--- src/rtl/bin_to_7seg_scan_if.sv ---
// ---------------------------------------------------------------------------
// bin_to_7seg_scan_if
// Purpose : Groups the value/handshake/display signals of bin_to_7seg_scan.
// Signals :
//   IN_i    [IN_W]   unsigned binary value to display        (master -> slave)
//   LOAD_i           start conversion, sampled only when idle (master -> slave)
//   BUSY_o           conversion in progress                  (slave -> master)
//   DONE_o           one-cycle pulse, new value latched      (slave -> master)
//   OVF_o            last latched value >= 10**N_DIG         (slave -> master)
//   SEG_o   [7]      segments {g,f,e,d,c,b,a}, bit0 = a      (slave -> master)
//   AN_o    [N_DIG]  one-hot digit enable, bit0 = LS digit   (slave -> master)
// ---------------------------------------------------------------------------
interface bin_to_7seg_scan_if #(
    parameter int unsigned IN_W  = 12,
    parameter int unsigned N_DIG = 4
);
    logic [IN_W-1:0]  IN_i;
    logic             LOAD_i;
    logic             BUSY_o;
    logic             DONE_o;
    logic             OVF_o;
    logic [6:0]       SEG_o;
    logic [N_DIG-1:0] AN_o;

    modport master (
        output IN_i, LOAD_i,
        input  BUSY_o, DONE_o, OVF_o, SEG_o, AN_o
    );

    modport slave (
        input  IN_i, LOAD_i,
        output BUSY_o, DONE_o, OVF_o, SEG_o, AN_o
    );
endinterface

--- src/rtl/bin_to_7seg_scan.sv ---
// ---------------------------------------------------------------------------
// bin_to_7seg_scan
// Purpose : Sequential binary-to-7-segment driver. An iterative double-dabble
//           engine converts IN_i to N_DIG BCD digits, which are then
//           time-multiplexed onto one segment bus with a one-hot digit enable.
//           Supports leading-zero blanking, overflow dashes and output polarity.
// Ports   :
//   CLK_i   clock, all state on rising edge
//   RST_i   synchronous active-high reset
//   bus_if  bin_to_7seg_scan_if.slave (IN_i, LOAD_i, BUSY_o, DONE_o, OVF_o,
//           SEG_o, AN_o)
// ---------------------------------------------------------------------------
module bin_to_7seg_scan #(
    parameter int unsigned IN_W       = 12,
    parameter int unsigned N_DIG      = 4,
    parameter int unsigned SCAN_DIV   = 1000,
    parameter int unsigned BLANK_LZ   = 1,
    parameter int unsigned ACTIVE_LOW = 0
) (
    input  logic                CLK_i,
    input  logic                RST_i,
    bin_to_7seg_scan_if.slave   bus_if
);
    localparam int unsigned BCD_W  = 4 * N_DIG + 4;
    localparam int unsigned DISP_W = 4 * N_DIG;
    localparam int unsigned CNT_W  = $clog2(IN_W + 1);
    localparam int unsigned PRE_W  = (SCAN_DIV > 1) ? $clog2(SCAN_DIV) : 1;
    localparam int unsigned IDX_W  = (N_DIG > 1) ? $clog2(N_DIG) : 1;

    // XOR masks that turn active-high "off" into the board polarity.
    localparam logic [6:0]       SEG_POL = (ACTIVE_LOW != 0) ? '1 : '0;
    localparam logic [N_DIG-1:0] AN_POL  = (ACTIVE_LOW != 0) ? '1 : '0;

    typedef enum logic [1:0] {S_IDLE, S_SHIFT, S_LATCH} state_t;

    state_t            state_q;
    logic [IN_W-1:0]   bin_q;
    logic [BCD_W-1:0]  bcd_q, bcd_d;
    logic              lost_q, lost_d;
    logic [CNT_W-1:0]  cnt_q;
    logic [DISP_W-1:0] disp_q;
    logic              ovf_q, busy_q, done_q;
    logic [PRE_W-1:0]  presc_q;
    logic [IDX_W-1:0]  idx_q;
    logic [6:0]        seg_q, seg_d;
    logic [N_DIG-1:0]  an_q, an_d;

    function automatic logic [6:0] dec7(input logic [3:0] d);
        case (d)
            4'd0:    dec7 = 7'b0111111;
            4'd1:    dec7 = 7'b0000110;
            4'd2:    dec7 = 7'b1011011;
            4'd3:    dec7 = 7'b1001111;
            4'd4:    dec7 = 7'b1100110;
            4'd5:    dec7 = 7'b1101101;
            4'd6:    dec7 = 7'b1111101;
            4'd7:    dec7 = 7'b0000111;
            4'd8:    dec7 = 7'b1111111;
            4'd9:    dec7 = 7'b1101111;
            default: dec7 = 7'b0000000;
        endcase
    endfunction

    // One double-dabble step: add-3 correction on every nibble, then shift in
    // the next binary MSB. A bit leaving the extra nibble is remembered so
    // that very wide inputs on few digits still flag overflow.
    always_comb begin
        logic [BCD_W-1:0] adj;
        adj = bcd_q;
        for (int unsigned n = 0; n <= N_DIG; n++) begin
            if (bcd_q[4*n +: 4] >= 4'd5) adj[4*n +: 4] = bcd_q[4*n +: 4] + 4'd3;
        end
        bcd_d  = {adj[BCD_W-2:0], bin_q[IN_W-1]};
        lost_d = adj[BCD_W-1];
    end

    // Segment/anode for the digit currently selected by the scan index.
    always_comb begin
        logic [3:0] digit;
        logic       upper_zero;
        logic [6:0] raw;
        logic [N_DIG-1:0] an_raw;
        digit      = '0;
        upper_zero = 1'b1;
        an_raw     = '0;
        for (int unsigned k = 0; k < N_DIG; k++) begin
            if (idx_q == IDX_W'(k)) begin
                digit     = disp_q[4*k +: 4];
                an_raw[k] = 1'b1;
            end
            if (k >= 32'(idx_q) && disp_q[4*k +: 4] != 4'd0) upper_zero = 1'b0;
        end
        if (ovf_q)
            raw = 7'b1000000;
        else if ((BLANK_LZ != 0) && (idx_q != '0) && upper_zero)
            raw = 7'b0000000;
        else
            raw = dec7(digit);
        seg_d = raw ^ SEG_POL;
        an_d  = an_raw ^ AN_POL;
    end

    always_ff @(posedge CLK_i) begin
        if (RST_i) begin
            state_q <= S_IDLE;
            bin_q   <= '0;
            bcd_q   <= '0;
            lost_q  <= 1'b0;
            cnt_q   <= '0;
            disp_q  <= '0;
            ovf_q   <= 1'b0;
            busy_q  <= 1'b0;
            done_q  <= 1'b0;
            presc_q <= '0;
            idx_q   <= '0;
            seg_q   <= SEG_POL;
            an_q    <= AN_POL;
        end else begin
            done_q <= 1'b0;
            case (state_q)
                // LATCH is the DONE cycle and behaves as idle for new loads.
                S_IDLE, S_LATCH: begin
                    state_q <= S_IDLE;
                    if (bus_if.LOAD_i) begin
                        bin_q   <= bus_if.IN_i;
                        bcd_q   <= '0;
                        lost_q  <= 1'b0;
                        cnt_q   <= '0;
                        busy_q  <= 1'b1;
                        state_q <= S_SHIFT;
                    end
                end
                S_SHIFT: begin
                    bin_q  <= bin_q << 1;
                    bcd_q  <= bcd_d;
                    lost_q <= lost_q | lost_d;
                    cnt_q  <= cnt_q + CNT_W'(1);
                    // Final shift latches straight from the step result so the
                    // display updates on the same edge DONE_o rises.
                    if (cnt_q == CNT_W'(IN_W - 1)) begin
                        disp_q  <= bcd_d[DISP_W-1:0];
                        ovf_q   <= lost_q | lost_d | (|bcd_d[BCD_W-1:DISP_W]);
                        done_q  <= 1'b1;
                        busy_q  <= 1'b0;
                        state_q <= S_LATCH;
                    end
                end
                default: state_q <= S_IDLE;
            endcase

            if (presc_q == PRE_W'(SCAN_DIV - 1)) begin
                presc_q <= '0;
                idx_q   <= (idx_q == IDX_W'(N_DIG - 1)) ? '0 : idx_q + IDX_W'(1);
            end else begin
                presc_q <= presc_q + PRE_W'(1);
            end

            seg_q <= seg_d;
            an_q  <= an_d;
        end
    end

    assign bus_if.BUSY_o = busy_q;
    assign bus_if.DONE_o = done_q;
    assign bus_if.OVF_o  = ovf_q;
    assign bus_if.SEG_o  = seg_q;
    assign bus_if.AN_o   = an_q;
endmodule

--- src/flat_wrapper.sv ---
// flat-port wrapper written by rule: the top's interface ports become plain ports
module bin_to_7seg_scan_flat 
#(
    parameter int unsigned IN_W       = 12,
    parameter int unsigned N_DIG      = 4,
    parameter int unsigned SCAN_DIV   = 1000,
    parameter int unsigned BLANK_LZ   = 1,
    parameter int unsigned ACTIVE_LOW = 0
)
  (CLK_i, RST_i, bus_if_IN_i, bus_if_LOAD_i, bus_if_BUSY_o, bus_if_DONE_o, bus_if_OVF_o, bus_if_SEG_o, bus_if_AN_o);
  bin_to_7seg_scan_if #(.IN_W(IN_W), .N_DIG(N_DIG)) bus_if_i ();
  input  logic CLK_i;
  input  logic RST_i;
  input wire logic [$bits(bus_if_i.IN_i)-1:0] bus_if_IN_i;
  input wire logic [$bits(bus_if_i.LOAD_i)-1:0] bus_if_LOAD_i;
  output wire logic [$bits(bus_if_i.BUSY_o)-1:0] bus_if_BUSY_o;
  output wire logic [$bits(bus_if_i.DONE_o)-1:0] bus_if_DONE_o;
  output wire logic [$bits(bus_if_i.OVF_o)-1:0] bus_if_OVF_o;
  output wire logic [$bits(bus_if_i.SEG_o)-1:0] bus_if_SEG_o;
  output wire logic [$bits(bus_if_i.AN_o)-1:0] bus_if_AN_o;
  assign bus_if_i.IN_i = bus_if_IN_i;
  assign bus_if_i.LOAD_i = bus_if_LOAD_i;
  assign bus_if_BUSY_o = bus_if_i.BUSY_o;
  assign bus_if_DONE_o = bus_if_i.DONE_o;
  assign bus_if_OVF_o = bus_if_i.OVF_o;
  assign bus_if_SEG_o = bus_if_i.SEG_o;
  assign bus_if_AN_o = bus_if_i.AN_o;
  bin_to_7seg_scan #(.IN_W(IN_W), .N_DIG(N_DIG), .SCAN_DIV(SCAN_DIV), .BLANK_LZ(BLANK_LZ), .ACTIVE_LOW(ACTIVE_LOW)) u_core (.CLK_i(CLK_i), .RST_i(RST_i), .bus_if(bus_if_i));
endmodule
--- config.mk ---
export PLATFORM = ihp-sg13g2
export DESIGN_NAME = bin_to_7seg_scan_flat
export DESIGN_NICKNAME = d
export VERILOG_FILES = /design/src/rtl/bin_to_7seg_scan_if.sv /design/src/rtl/bin_to_7seg_scan.sv /design/src/flat_wrapper.sv
export SDC_FILE = /design/constraint.sdc
export NUM_CORES = 1
export LEC_CHECK = 0
export BUFFER_PORTS_ARGS = -buffer_cell sg13g2_buf_4
export CORE_MARGIN = 24
export CORE_UTILIZATION = 47
export CTS_BUF_LIST = sg13g2_buf_8
export DETAILED_ROUTE_END_ITERATION = 8
export HOLD_SLACK_MARGIN = 0.02
export MAX_ROUTING_LAYER = Metal4
export PLACE_DENSITY = 0.72
export RECOVER_POWER = 25
export SLEW_MARGIN = 10
export SYNTH_ARGS = -nofsm -noshare
export SYNTH_HDL_FRONTEND = slang
export SYNTH_SLANG_ARGS = --single-unit
--- constraint.sdc ---
create_clock -name CLK_i -period 1.17 [get_ports CLK_i]
set_input_delay 0.234 -clock CLK_i [delete_from_list [all_inputs] [get_ports CLK_i]]
set_output_delay 0.234 -clock CLK_i [all_outputs]
set_load 0.005 [all_outputs]
* After elaboration in Yosys (flattened, before gate mapping) *
Memory sizes are Yosys's and may differ from the RTL's.
Index checks and enable logic that the tools add are counted.

storage, ports and cells
  bits in read-only memories = 112
  bits in registers = 81
  memories = 1
  output and inout port bits = 14

memory list
  name             words  width  read ports  clocked after memory_dff  wr ports  line                    source
  (no name shown)  16     7      1           0                         0         bin_to_7seg_scan.sv:49  case (d)

operators by class
  reduce and logical (&&, ||, !) cells = 20
  equality and inequality tests = 9
  $add $sub $neg = 8
  mux-type cells = 35
  $lt $le $gt $ge = 8
  bitwise logic cells = 3

operators by type and width
  kind                                                                    count
  4-bit 2-to-1 mux                                                        10
  20-bit case mux with 2 select lines                                     1
  12-bit case mux with 2 select lines                                     1
  4-bit by 2-bit adder with 4-bit output (second input constant)          5
  4-bit by 3-bit >= comparator with 1-bit output (second input constant)  5
  20-bit 2-to-1 mux                                                       1
  4-bit nonzero test                                                      4
  7-bit 2-to-1 mux                                                        2
  1-bit 2-to-1 mux                                                        13
  12-bit 2-to-1 mux                                                       1
  10-bit by 1-bit adder with 10-bit output (second input constant)        1
  10-bit equality test (second input constant)                            1
  4-bit case mux with 2 select lines                                      1
  2-bit equality test (second input constant)                             3
  2-bit OR reduction                                                      3
  4-bit by 1-bit adder with 4-bit output (second input constant)          1
  2-bit by 1-bit equality test with 1-bit output (second input constant)  2
  4-bit equality test (second input constant)                             1
  1-bit by 2-bit >= comparator with 1-bit output (first input constant)   2
  1-bit logical AND                                                       4
  2-bit zero test                                                         2
  2-bit 2-to-1 mux                                                        2
  1-bit case mux with 2 select lines                                      2
  2-bit case mux with 2 select lines                                      1
  11 further kinds                                                        14

* Longest topological paths before layout *
Gate-level depths: netlist of the first run.

  word-level depth = 9
  mapped depth = 6
  gate-level depth less buffers = 5

* Worst setup path before layout of the first run *
Ideal clock, no wire load.

  path kind = register to register
  from = reg u_core.idx_q[0]
  to = reg u_core.seg_q[6], in the netlist u_core.bus_if.SEG_o[6]
  slack = 97 ps
  library setup time = 118 ps
  arrival time = 955 ps
  clock period less this slack = 1,073 ps
  cell stages (with the launch flop) = 7
  path buffers = 1
  required time = 1,052 ps
  cells stage by stage = dfrbpq_1 -> buf_16 -> mux4_1 -> or2_1 -> xnor2_1 -> a21oi_1 -> nor2_1

on the way
  word-level cells in the longest chain between the ends = 9
  elaborated cells on any way between the ends = 23
  classes of those cells = 3 x order compare; 3 x eq/ne; 10 x mux; 6 x reduce/logical; 1 x memory

RTL lines
  what                                                            line                     source
  start, declared                                                 bin_to_7seg_scan.sv:44   logic [IDX_W-1:0] idx_q;
  start signal, assigned                                          bin_to_7seg_scan.sv:153  idx_q <= (idx_q == IDX_W'(N_DIG - 1)) ? '0 : idx_q + IDX_W'(1);
  branches (longest 7 deep; another with memory read 16 x 7 bit)  --
  7-bit 2-to-1 mux (*)                                            bin_to_7seg_scan.sv:95   else if ((BLANK_LZ != 0) && (idx_q != '0) && upper_zero)
  7-bit 2-to-1 mux (*)                                            bin_to_7seg_scan.sv:93   if (ovf_q)
  end signal, assigned                                            bin_to_7seg_scan.sv:158  seg_q <= seg_d;
  end, declared                                                   bin_to_7seg_scan.sv:45   logic [6:0] seg_q, seg_d;

Mark *: on every way between the ends.
A chain may end at the register's enable or synchronous reset.

* Worst setup path in the final report of the first run *
  from = reg u_core.presc_q[0]
  to = reg u_core.presc_q[8]

on the way
  word-level cells in the longest chain between the ends = 2
  elaborated cells on any way between the ends = 3
  classes of those cells = 1 x add/sub; 1 x eq/ne; 1 x reduce/logical

RTL lines
  what                                                                              line                     source
  start, declared                                                                   bin_to_7seg_scan.sv:43   logic [PRE_W-1:0] presc_q;
  start signal, assigned                                                            bin_to_7seg_scan.sv:155  presc_q <= presc_q + PRE_W'(1);
  branches (longest 2 deep; another with 10-bit by 1-bit adder with 10-bit output)  --

Several ways; the timed one is not identified.

==> results of run 1 <==
[state kept, by name, summed over array words and instances, names as in the netlist, 2 cells and up]
name	cells
u_core.cnt_q	4
u_core.bus_if.AN_o	4
u_core.bin_q	12
u_core.disp_q	16
u_core.bcd_q	20
u_core.idx_q	2
u_core.state_q	2
u_core.presc_q	10
u_core.bus_if.SEG_o	7
[logic make-up (layout without fill, tap and decap cells)]
logic type | Yosys count | after routing | share of synthesized area
compound gates | 77 | 77 | 0.1004
xor+xnor | 18 | 18 | 0.03554
mux | 15 | 15 | 0.04788
buf+inv | 29 | 114 | 0.03628
flops | 81 | 81 | 0.5398
other cells | 1 | 81 | 0.0009872
simple gates | 210 | 210 | 0.2392
[per-stage QoR]
step / setup slack (ns) / area (um^2) / util / std cells / power, mW
finish: 0.07528 / 8992 / 0.5957 / 596 / 5.983
global route: 0.002968 / 8992 / 0.5957 / 596 / 6.185
detailed placement: 0.03109 / 8486 / 0.5621 / 561 / 4.171
global placement: 0.05950 / 8486 / 0.5621 / 561 / 4.163
floorplan: 0.09708 / 7933 / - / 511 / 4.056
CTS: 0.01553 / 8969 / 0.5941 / 593 / 6.023
[final cells by class]
cell class | instances | area, um^2 | area share
clock inverters | 15 | 81.65 | 0.009080
repair buffers | 74 | 792.9 | 0.08818
flip-flops and latches | 81 | 3970 | 0.4415
inverters | 8 | 48.99 | 0.005448
tie cells | 81 | 587.9 | 0.06538
multi-input cells | 320 | 3110 | 0.3458
clock buffers | 17 | 401.0 | 0.04459
[synthesized netlist by cell type, drive strengths merged]
master,instances
mux2,11
nor2b,5
nor3,36
mux4,4
xnor2,13
inv,8
dfrbpq,81
buf,21
a22oi,14
nand2,28
nor2,86
and4,2
or2,12
nor4,5
xor2,5
nand2b,6
nand3b,5
a21o,1
a221oi,1
a21oi,36
nand3,17
and3,1
and2,6
tiehi,1
nand4,1
o21ai,25
[where the power goes]
| group | internal (mW) | total (mW) | switching [mW] |
|---|---|---|---|
| combinational | 0.129 | 0.290 | 0.161 |
| clock | 1.10 | 1.85 | 0.749 |
| sequential | 3.82 | 3.85 | 0.0263 |
| total | 5.05 | 5.98 | 0.937 |
[timing repair]
item / CTS / global route
hold buffers: 0 / 0
setup endpoints to repair: 0 / 10
setup buffers: 0 / 3
resized for setup: 0 / 1
[per-layer routing]
layer,vias up,global-route usage,part of all wire
Metal1,1788,-,-
Metal2,1438,0.1439,0.56
Metal3,70,0.08401,0.42
Metal4,0,0,0.020
Metal5,-,-,0
[cells in the final DEF, fill, tap and decap left out]
| cell type | instances |
|---|---|
| nor2b_2 | 2 |
| nor2_1 | 84 |
| nor2b_1 | 3 |
| nand3_1 | 17 |
| nand3b_1 | 5 |
| and3_1 | 1 |
| mux4_1 | 4 |
| nand4_1 | 1 |
| buf_4 | 17 |
| buf_8 | 18 |
| mux2_1 | 11 |
| and2_1 | 6 |
| dfrbpq_2 | 1 |
| and4_1 | 2 |
| nor4_1 | 5 |
| buf_2 | 8 |
| buf_1 | 34 |
| tiehi | 81 |
| nand2_1 | 28 |
| nor3_1 | 36 |
| nor2_2 | 2 |
| o21ai_1 | 25 |
| a21o_1 | 1 |
| dlygate4sd2_1 | 14 |
| a221oi_1 | 1 |
| xnor2_1 | 13 |
| xor2_1 | 5 |
| nand2b_1 | 6 |
| dfrbpq_1 | 80 |
| a21oi_2 | 1 |
| a22oi_1 | 14 |
| or2_2 | 1 |
| or2_1 | 11 |
| inv_1 | 22 |
| inv_4 | 1 |
| a21oi_1 | 35 |
[how the worst max path moves through the flow]
stage / start / endpoint
floorplan: u_core.idx_q[0] / u_core.bus_if.SEG_o[6]
global placement: bus_if_LOAD_i / u_core.bin_q[6]
detailed placement: bus_if_LOAD_i / u_core.bin_q[6]
CTS: u_core.idx_q[0] / u_core.bus_if.SEG_o[4]
global route: u_core.presc_q[0] / u_core.presc_q[8]
finish: u_core.presc_q[0] / u_core.presc_q[8]
[critical path, cell delays in order, from the launching register on]
cell and delay, ns:
dfrbpq_1 0.23, and3_1 0.21, and4_1 0.26, nand3_1 0.12, xor2_1 0.11, nor2_1 0.05
==> flow_metrics.py, run 1 <==
metrics = {
    "status": {
        "outcome": "finished with violations",
        "failed_checks": "max-fanout violations",
    },
    "min_path": {
        "hp-class": "primary input to flip-flop",
        "whs_path_depth": 2,
        "hold_end": "u_core.bus_if.OVF_o",
        "hp-start": "RST_i",
    },
    "clock_network": {
        "cts_buffers": 17,
        "cts_num_sinks": 81,
        "root_buffer": "buf_8",
        "cts_tree": "done",
        "clockBufferDepth": 2,
        "htree_levels": 4,
        "clk_latency_ns": 0.23,
        "clk_pin_slew_ns": 0.03,
    },
    "die": {
        "die-area_um2": 29950,
        "die_y_um": 173.1,
        "rows": 32,
        "pin_count": 29,
        "die_x_um": 173.1,
        "coreArea_um2": 15100,
        "n_tap_cell": 0,
        "start_util": 0.4870,
    },
    "worst_setup_path": {
        "endpoint_kind": "flip-flop",
        "reg2regPathDepth": 5,
        "worstReg2RegStart": "u_core.presc_q[0]",
        "cp_max_fo": 5,
        "rr_endpoint": "u_core.presc_q[8]",
        "arrival_ns": 1.20,
        "required_ns": 1.28,
        "r2r_setup_slack_ns": 0.08,
        "critPathKind": "flip-flop to flip-flop",
        "startpoint_type": "flip-flop",
    },
    "synth": {
        "syn_inst": 431,
        "synth_area_leaders": "dfrbpq_1 (54%), nor2_1 (8.3%), nor3_1 (4.4%), a21oi_1 (4.3%), o21ai_1 (3.1%)",
        "synth-seq-area-share": 0.5398,
        "yosysUniqueCellTypes": 34,
        "synth_top_area_share": 0.5398,
        "synth_seq_cells": 81,
        "synth_top_area_cell": "dfrbpq_1",
        "postSynthAreaPerCell_um2": 17.06,
        "ys_warn_count": 1,
        "syn_area_um2": 7352,
    },
    "timing": {
        "finalCritPeriodShare": 0.9357,
        "drv_fanout": 1,
        "tns_ns": 0,
        "period_minus_slack_ns": 1.095,
        "worst_slew_pin_slew_ns": 0.2145,
        "slew_headroom": 0.9144,
        "finalSetupViolations": 0,
        "finalHoldViolations": 0,
        "rsz0062_at_grt": "no",
        "finalHoldWorstSlack_ns": 0.1676,
        "skew_ns": 0.003438,
        "clock.fmax_ghz": 0.9135,
        "drv_slew": 0,
    },
    "global_route": {
        "grt_max_degree": 17,
        "grt_overflow": 0,
        "antenna_found_initial": 0,
        "grt_usage": 0.07664,
        "first_global_vias": 3354,
        "grt_pass1_wl_um": 19920,
    },
    "place": {
        "io_buffer_count": 28,
        "place_congestion": 0.5822,
        "dpl.hpwl_um": 9054,
    },
    "route": {
        "dr.pass1.iters": 4,
        "ant_nets": 0,
        "vias_per_cell": 5.530,
        "wl_metal3_um": 4959,
        "drt_iter0_drc": 196,
        "metal4WireLength_um": 238,
        "drc": 0,
        "drt-total-wl_um": 11820,
        "routedWlPerCell_um": 19.83,
        "wl_metal2_um": 6619,
        "vias": 3296,
    },
    "run": {
        "maxCapViolCount": 0,
    },
    "final_layout": {
        "drive_gt1_frac": 0.08557,
        "layout-area-overhead-vs-synth_pct": 22.31,
        "antenna_cells": 0,
        "fin_nets": 598,
        "fill_cells": 827,
    },
    "pwr": {
        "leakage_nw": 417.9,
        "power_density_nw_per_um2": 665.4,
        "vdd_ir_drop_max_uv": 11410,
    },
}
Power figures use the tool's default switching activity.
==> run 2: changes to the inputs <==
--- a/config.mk
+++ b/config.mk
@@ -12,7 +12,7 @@
 export DETAILED_ROUTE_END_ITERATION = 8
 export HOLD_SLACK_MARGIN = 0.02
 export MAX_ROUTING_LAYER = Metal4
-export PLACE_DENSITY = 0.72
+export PLACE_DENSITY_LB_ADDON = 0.25
 export RECOVER_POWER = 25
 export SLEW_MARGIN = 10
 export SYNTH_ARGS = -nofsm -noshare
==> run 2 against run 1 <==
Effect of this change: the flow still finishes with violations (max-fanout violations); core utilization increased by 0.26 points; non-clock buffer count down 1; die area stayed put; hold slack got worse by 0.0081 ns.
==> flow_metrics.py, run 2 (synthesis gave the netlist of run 1 again) <==
metrics = {
    "status": {
        "outcome": "finished with violations",
        "failed_checks": "max-fanout violations",
    },
    "timing": {
        "drv_slew": 0,
        "finalCritPeriodShare": 0.9101,
        "drv_fanout": 1,
        "skew_ns": 0.002993,
        "slew_headroom": 0.9155,
        "period_minus_slack_ns": 1.065,
        "finalSetupViolations": 0,
        "rsz0062_at_grt": "no",
        "finalHoldViolations": 0,
        "worst_slew_pin_slew_ns": 0.2119,
        "tns_ns": 0,
        "clock.fmax_ghz": 0.9391,
    },
    "worst_setup_path": {
        "arrival_ns": 1.16,
        "endpoint_kind": "flip-flop",
        "r2r_setup_slack_ns": 0.11,
        "rr_endpoint": "u_core.bcd_q[18]",
        "worstReg2RegStart": "u_core.state_q[0]",
        "critPathKind": "flip-flop to flip-flop",
        "cp_max_fo": 6,
        "startpoint_type": "flip-flop",
        "required_ns": 1.27,
        "reg2regPathDepth": 7,
    },
    "pwr": {
        "leakage_nw": 419.5,
        "vdd_ir_drop_max_uv": 9641,
        "power_density_nw_per_um2": 664.0,
    },
    "die": {
        "rows": 32,
        "coreArea_um2": 15100,
        "die_x_um": 173.1,
        "n_tap_cell": 0,
        "die_y_um": 173.1,
        "die-area_um2": 29950,
        "pin_count": 29,
        "start_util": 0.4870,
    },
    "final_layout": {
        "final_common_cell": "nor2_1",
        "post-route-util": 0.5983,
        "top_regs": "u_core.bcd_q x20, u_core.disp_q x16, u_core.bin_q x12",
        "fin_nets": 597,
        "design_area_um2": 9032,
        "largest_reg_flops": 20,
        "top_register": "u_core.bcd_q",
        "antenna_cells": 0,
        "multi_input_area_um2": 3112,
        "layout_common_cells": "nor2_1 (84), tiehi (81), dfrbpq_1 (80)",
        "layout-area-overhead-vs-synth_pct": 22.85,
        "fill_cells": 808,
        "drive_gt1_frac": 0.09748,
        "regArea_um2": 3970,
    },
    "route": {
        "vias": 3332,
        "dr.pass1.iters": 4,
        "drt_iter0_drc": 183,
        "drc": 0,
        "routedWlPerCell_um": 19.99,
        "vias_per_cell": 5.600,
        "drt-total-wl_um": 11890,
        "ant_nets": 0,
    },
    "min_path": {
        "hp-start": "RST_i",
        "hold_end": "u_core.idx_q[0]",
        "hp-class": "primary input to flip-flop",
        "whs_path_depth": 2,
    },
    "global_route": {
        "first_global_vias": 3432,
        "grt_overflow": 0,
        "antenna_found_initial": 0,
        "grt_pass1_wl_um": 20400,
        "grt_usage": 0.07850,
        "grt_max_degree": 17,
    },
    "clock_network": {
        "clk_latency_ns": 0.23,
        "htree_levels": 4,
        "cts_buffers": 17,
        "cts_tree": "done",
        "ctsHoldBuffers": 0,
        "clockBufferDepth": 2,
        "cts_num_sinks": 81,
        "clk_pin_slew_ns": 0.03,
        "root_buffer": "buf_8",
    },
    "place": {
        "dpl_cell_area_um2": 8531,
        "io_buffer_count": 28,
        "dpl.hpwl_um": 9085,
        "place_congestion": 0.5831,
    },
    "run": {
        "maxCapViolCount": 0,
    },
}
==> run 2: cell types whose count changed in the layout (fill, tap and decap cells not counted) <==
cell / previous run / this run
and4_1: 2 / 1
buf_2: 8 / 13
buf_1: 34 / 28
dlygate4sd2_1: 14 / 13
buf_4: 17 / 14
and4_2: 0 / 1
buf_8: 18 / 22
==> run 2: critical path, stage by stage, from the launching register on <==
cell and delay, ns:
dfrbpq_1 0.20, nor2b_2 0.12, buf_1 0.09, nor2_2 0.15
buf_1 0.14, nand2_1 0.06, o21ai_1 0.04, nor2b_1 0.12
==> run 2: worst max-delay path by stage <==
stage,from,end,slack (ns),cells past startpoint
after floorplan,u_core.idx_q[0],u_core.bus_if.SEG_o[6],0.1,6
after global placement,bus_if_LOAD_i,u_core.bin_q[7],0.08,7
after detailed placement,u_core.idx_q[0],u_core.bus_if.SEG_o[1],0.01,6
after CTS,u_core.idx_q[0],u_core.bus_if.SEG_o[2],0.03,6
after global routing,u_core.state_q[0],u_core.bcd_q[18],0.005,7
final,u_core.state_q[0],u_core.bcd_q[18],0.11,7
==> run 2: timing repair <==
action | 4_1_cts | 5_1_grt
setup endpoints to repair | 3 | 15
pin swaps | 0 | 0
resized for setup | 1 | 4
setup buffers | 0 | 2
==> run 2: per-stage QoR <==
step	hold slack (ns)	worst slack (ns)	total power, mW	cells
final	0.1595	0.1051	5.997	595
after detailed placement	0.2949	0.01000	4.184	561
after floorplan	0.2728	0.09708	4.056	511
after CTS	0.1414	0.03281	6.040	593
after global routing	0.1393	0.005232	6.209	595
after global placement	0.2874	0.07835	4.174	561
==> run 2: cell type report <==
class,count,share of cell area
tie,81,0.06509
clock inverter,15,0.009040
sequential,81,0.4395
clock buffer,17,0.04440
multi-input combinational,320,0.3445
timing repair buffer,73,0.09200
inverter,8,0.005424
==> run 2: metal layers <==
layer	global-route usage	vias to the layer above	routed length, um
Metal2	0.1475	1484	6739
Metal1	-	1788	-
Metal3	0.08560	60	4987
Metal4	0.0004368	0	166
Metal5	-	-	0
==> run 2: power by group <==
| part | switching, mW | internal [mW] |
|---|---|---|
| Clock | 0.749 | 1.10 |
| Combinational | 0.164 | 0.139 |
| Sequential | 0.0275 | 3.82 |
==> run 3: changes to the inputs <==
--- a/config.mk
+++ b/config.mk
@@ -7,7 +7,7 @@
 export LEC_CHECK = 0
 export BUFFER_PORTS_ARGS = -buffer_cell sg13g2_buf_4
 export CORE_MARGIN = 24
-export CORE_UTILIZATION = 47
+export CORE_UTILIZATION = 52
 export CTS_BUF_LIST = sg13g2_buf_8
 export DETAILED_ROUTE_END_ITERATION = 8
 export HOLD_SLACK_MARGIN = 0.02
==> run 3 against run 2 <==
Effect of this change: final area about the same; hold slack better by 0.056 ns; routed wire length up 3.5%; first-iteration DRC count up 18%; register-to-register slack worse by 0.02 ns; clock skew up 0.0013 ns; core utilization up 7.4 points; the flow still finishes with violations (max-fanout violations); die area down 7.0%; critical path type unchanged.
==> flow_metrics.py, run 3 (synthesis gave the netlist of run 1 again) <==
metrics = {
    "status": {
        "outcome": "finished with violations",
        "failed_checks": "max-fanout violations",
    },
    "min_path": {
        "hold_end": "u_core.bin_q[0]",
        "hp-start": "bus_if_IN_i[0]",
        "whs_path_depth": 3,
        "hp-class": "primary input to flip-flop",
    },
    "pwr": {
        "p_sw_mw": 0.9487,
        "vdd_ir_drop_max_uv": 9303,
        "total_power_mw": 5.995,
        "clkPwrFrac": 0.309,
        "p_sw_frac": 0.1583,
        "leakage_nw": 320.1,
        "intPower_mw": 5.046,
        "seqPwrFrac": 0.642,
        "power_frac_comb": 0.049,
        "power_density_nw_per_um2": 663.4,
    },
    "die": {
        "die_y_um": 166.9,
        "n_tap_cell": 0,
        "die_x_um": 166.9,
        "start_util": 0.5468,
        "coreArea_um2": 13440,
        "rows": 30,
        "die-area_um2": 27860,
        "pin_count": 29,
    },
    "worst_setup_path": {
        "worstReg2RegStart": "u_core.state_q[0]",
        "critPathKind": "flip-flop to flip-flop",
        "reg2regPathDepth": 6,
        "startpoint_type": "flip-flop",
        "arrival_ns": 1.16,
        "rr_endpoint": "u_core.bin_q[8]",
        "r2r_setup_slack_ns": 0.09,
        "required_ns": 1.25,
        "endpoint_kind": "flip-flop",
        "cp_max_fo": 8,
    },
    "route": {
        "metal4WireLength_um": 439,
        "drc": 0,
        "routedWlPerCell_um": 20.45,
        "wl_metal2_um": 6936,
        "vias": 3374,
        "drt_iter0_drc": 216,
        "ant_nets": 0,
        "dr.pass1.iters": 4,
        "drt-total-wl_um": 12310,
        "vias_per_cell": 5.605,
        "highest_layer": "Metal4",
        "wl_metal3_um": 4933,
    },
    "clock_network": {
        "ctsHoldBuffers": 0,
        "root_buffer": "buf_8",
        "clockBufferDepth": 2,
        "clk_latency_ns": 0.23,
        "cts_tree": "done",
        "cts_num_sinks": 81,
        "htree_levels": 4,
        "cts_buffers": 17,
        "clk_pin_slew_ns": 0.03,
    },
    "timing": {
        "clock.fmax_ghz": 0.9223,
        "drv_slew": 0,
        "finalCritPeriodShare": 0.9267,
        "finalHoldViolations": 0,
        "skew_ns": 0.004286,
        "drv_fanout": 1,
        "worst_slew_pin_slew_ns": 0.2548,
        "postLayoutSetupSlackWorst_ns": 0.08578,
        "period_minus_slack_ns": 1.084,
        "tns_ns": 0,
        "rsz0062_at_grt": "no",
        "slew_headroom": 0.8984,
        "finalSetupViolations": 0,
    },
    "global_route": {
        "grt_usage": 0.08620,
        "grt_max_degree": 17,
        "grt_pass1_wl_um": 20480,
        "grt_overflow": 0,
        "antenna_found_initial": 0,
        "first_global_vias": 3374,
    },
    "final_layout": {
        "final_common_cell": "nor2_1",
        "post-route-util": 0.6721,
        "top_register": "u_core.bcd_q",
        "largest_reg_flops": 20,
        "fin_nets": 604,
        "layout_common_cells": "nor2_1 (84), tiehi (81), dfrbpq_1 (80)",
        "drive_gt1_frac": 0.08140,
        "top_regs": "u_core.bcd_q x20, u_core.disp_q x16, u_core.bin_q x12",
        "fill_cells": 666,
        "antenna_cells": 0,
        "layout-area-overhead-vs-synth_pct": 22.90,
    },
    "place": {
        "post-place-ws_ns": -0.05827,
        "io_buffer_count": 28,
        "place_congestion": 0.5936,
        "dpl.hpwl_um": 9327,
    },
    "run": {
        "maxCapViolCount": 0,
    },
}
-- run 3: changes by cell type in the layout (fill, tap and decap cells not counted) --
cell,change
buf_2,-6
and4_1,+1
buf_8,-3
and4_2,-1
buf_1,+14
dlygate4sd2_1,+1
buf_4,+1
-- run 3: timing repair --
item,4_1_cts,5_1_grt
resized for setup,1,2
endpoints found under the setup margin,1,12
setup buffers,0,7
pin swaps,0,2
-- run 3: area by class of cell --
cell class | instances | area (um^2) | area share
sequential | 81 | 3970 | 0.4394
multi-input combinational | 320 | 3110 | 0.3442
timing repair buffer | 80 | 836.4 | 0.09257
tie | 81 | 587.9 | 0.06506
clock buffer | 17 | 401.0 | 0.04438
clock inverter | 15 | 81.65 | 0.009036
inverter | 8 | 48.99 | 0.005422
-- run 3: power by group through the flow --
stage | clock network, mW | logic, mW | registers (mW)
6_report | 1.85 | 0.295 | 3.85
5_1_grt | 2.02 | 0.331 | 3.85
4_1_cts | 1.89 | 0.290 | 3.85
3_5_place_dp | 0 | 0.288 | 3.88
3_3_place_gp | 0 | 0.280 | 3.88
2_1_floorplan | 0 | 0.180 | 3.88
-- run 3: metrics by stage --
step	hold slack (ns)	std cells	instance area, um^2
3_5_place_dp	0.2967	563	8493
2_1_floorplan	0.2728	511	7933
5_1_grt	0.1965	602	9036
3_3_place_gp	0.2903	563	8493
4_1_cts	0.2021	595	8978
6_report	0.2155	602	9036
-- run 3: worst max path at each step --
| stage | endpoint | cells after the start | slack (ns) | start |
|---|---|---|---|---|
| 2_1_floorplan | u_core.bus_if.SEG_o[6] | 6 | 0.1 | u_core.idx_q[0] |
| 3_3_place_gp | u_core.bin_q[2] | 6 | 0.02 | bus_if_LOAD_i |
| 3_5_place_dp | u_core.bin_q[8] | 6 | -0.06 | bus_if_LOAD_i |
| 4_1_cts | u_core.bus_if.SEG_o[6] | 5 | 0.006 | u_core.idx_q[0] |
| 5_1_grt | u_core.bus_if.OVF_o | 6 | 0.008 | u_core.bcd_q[12] |
| 6_report | u_core.bin_q[8] | 6 | 0.09 | u_core.state_q[0] |
-- run 3: layer usage --
layer	GRT usage	vias up
Metal5	-	-
Metal4	0.001113	0
Metal3	0.08708	79
Metal2	0.1701	1494
Metal1	-	1801
-- run 3: worst max-delay path, stage by stage, from the launching register on --
cell and delay, ns:
dfrbpq_1 0.20, nor2b_2 0.13, buf_1 0.14, buf_2 0.13, buf_2 0.14, nor2_1 0.07, nor3_1 0.13
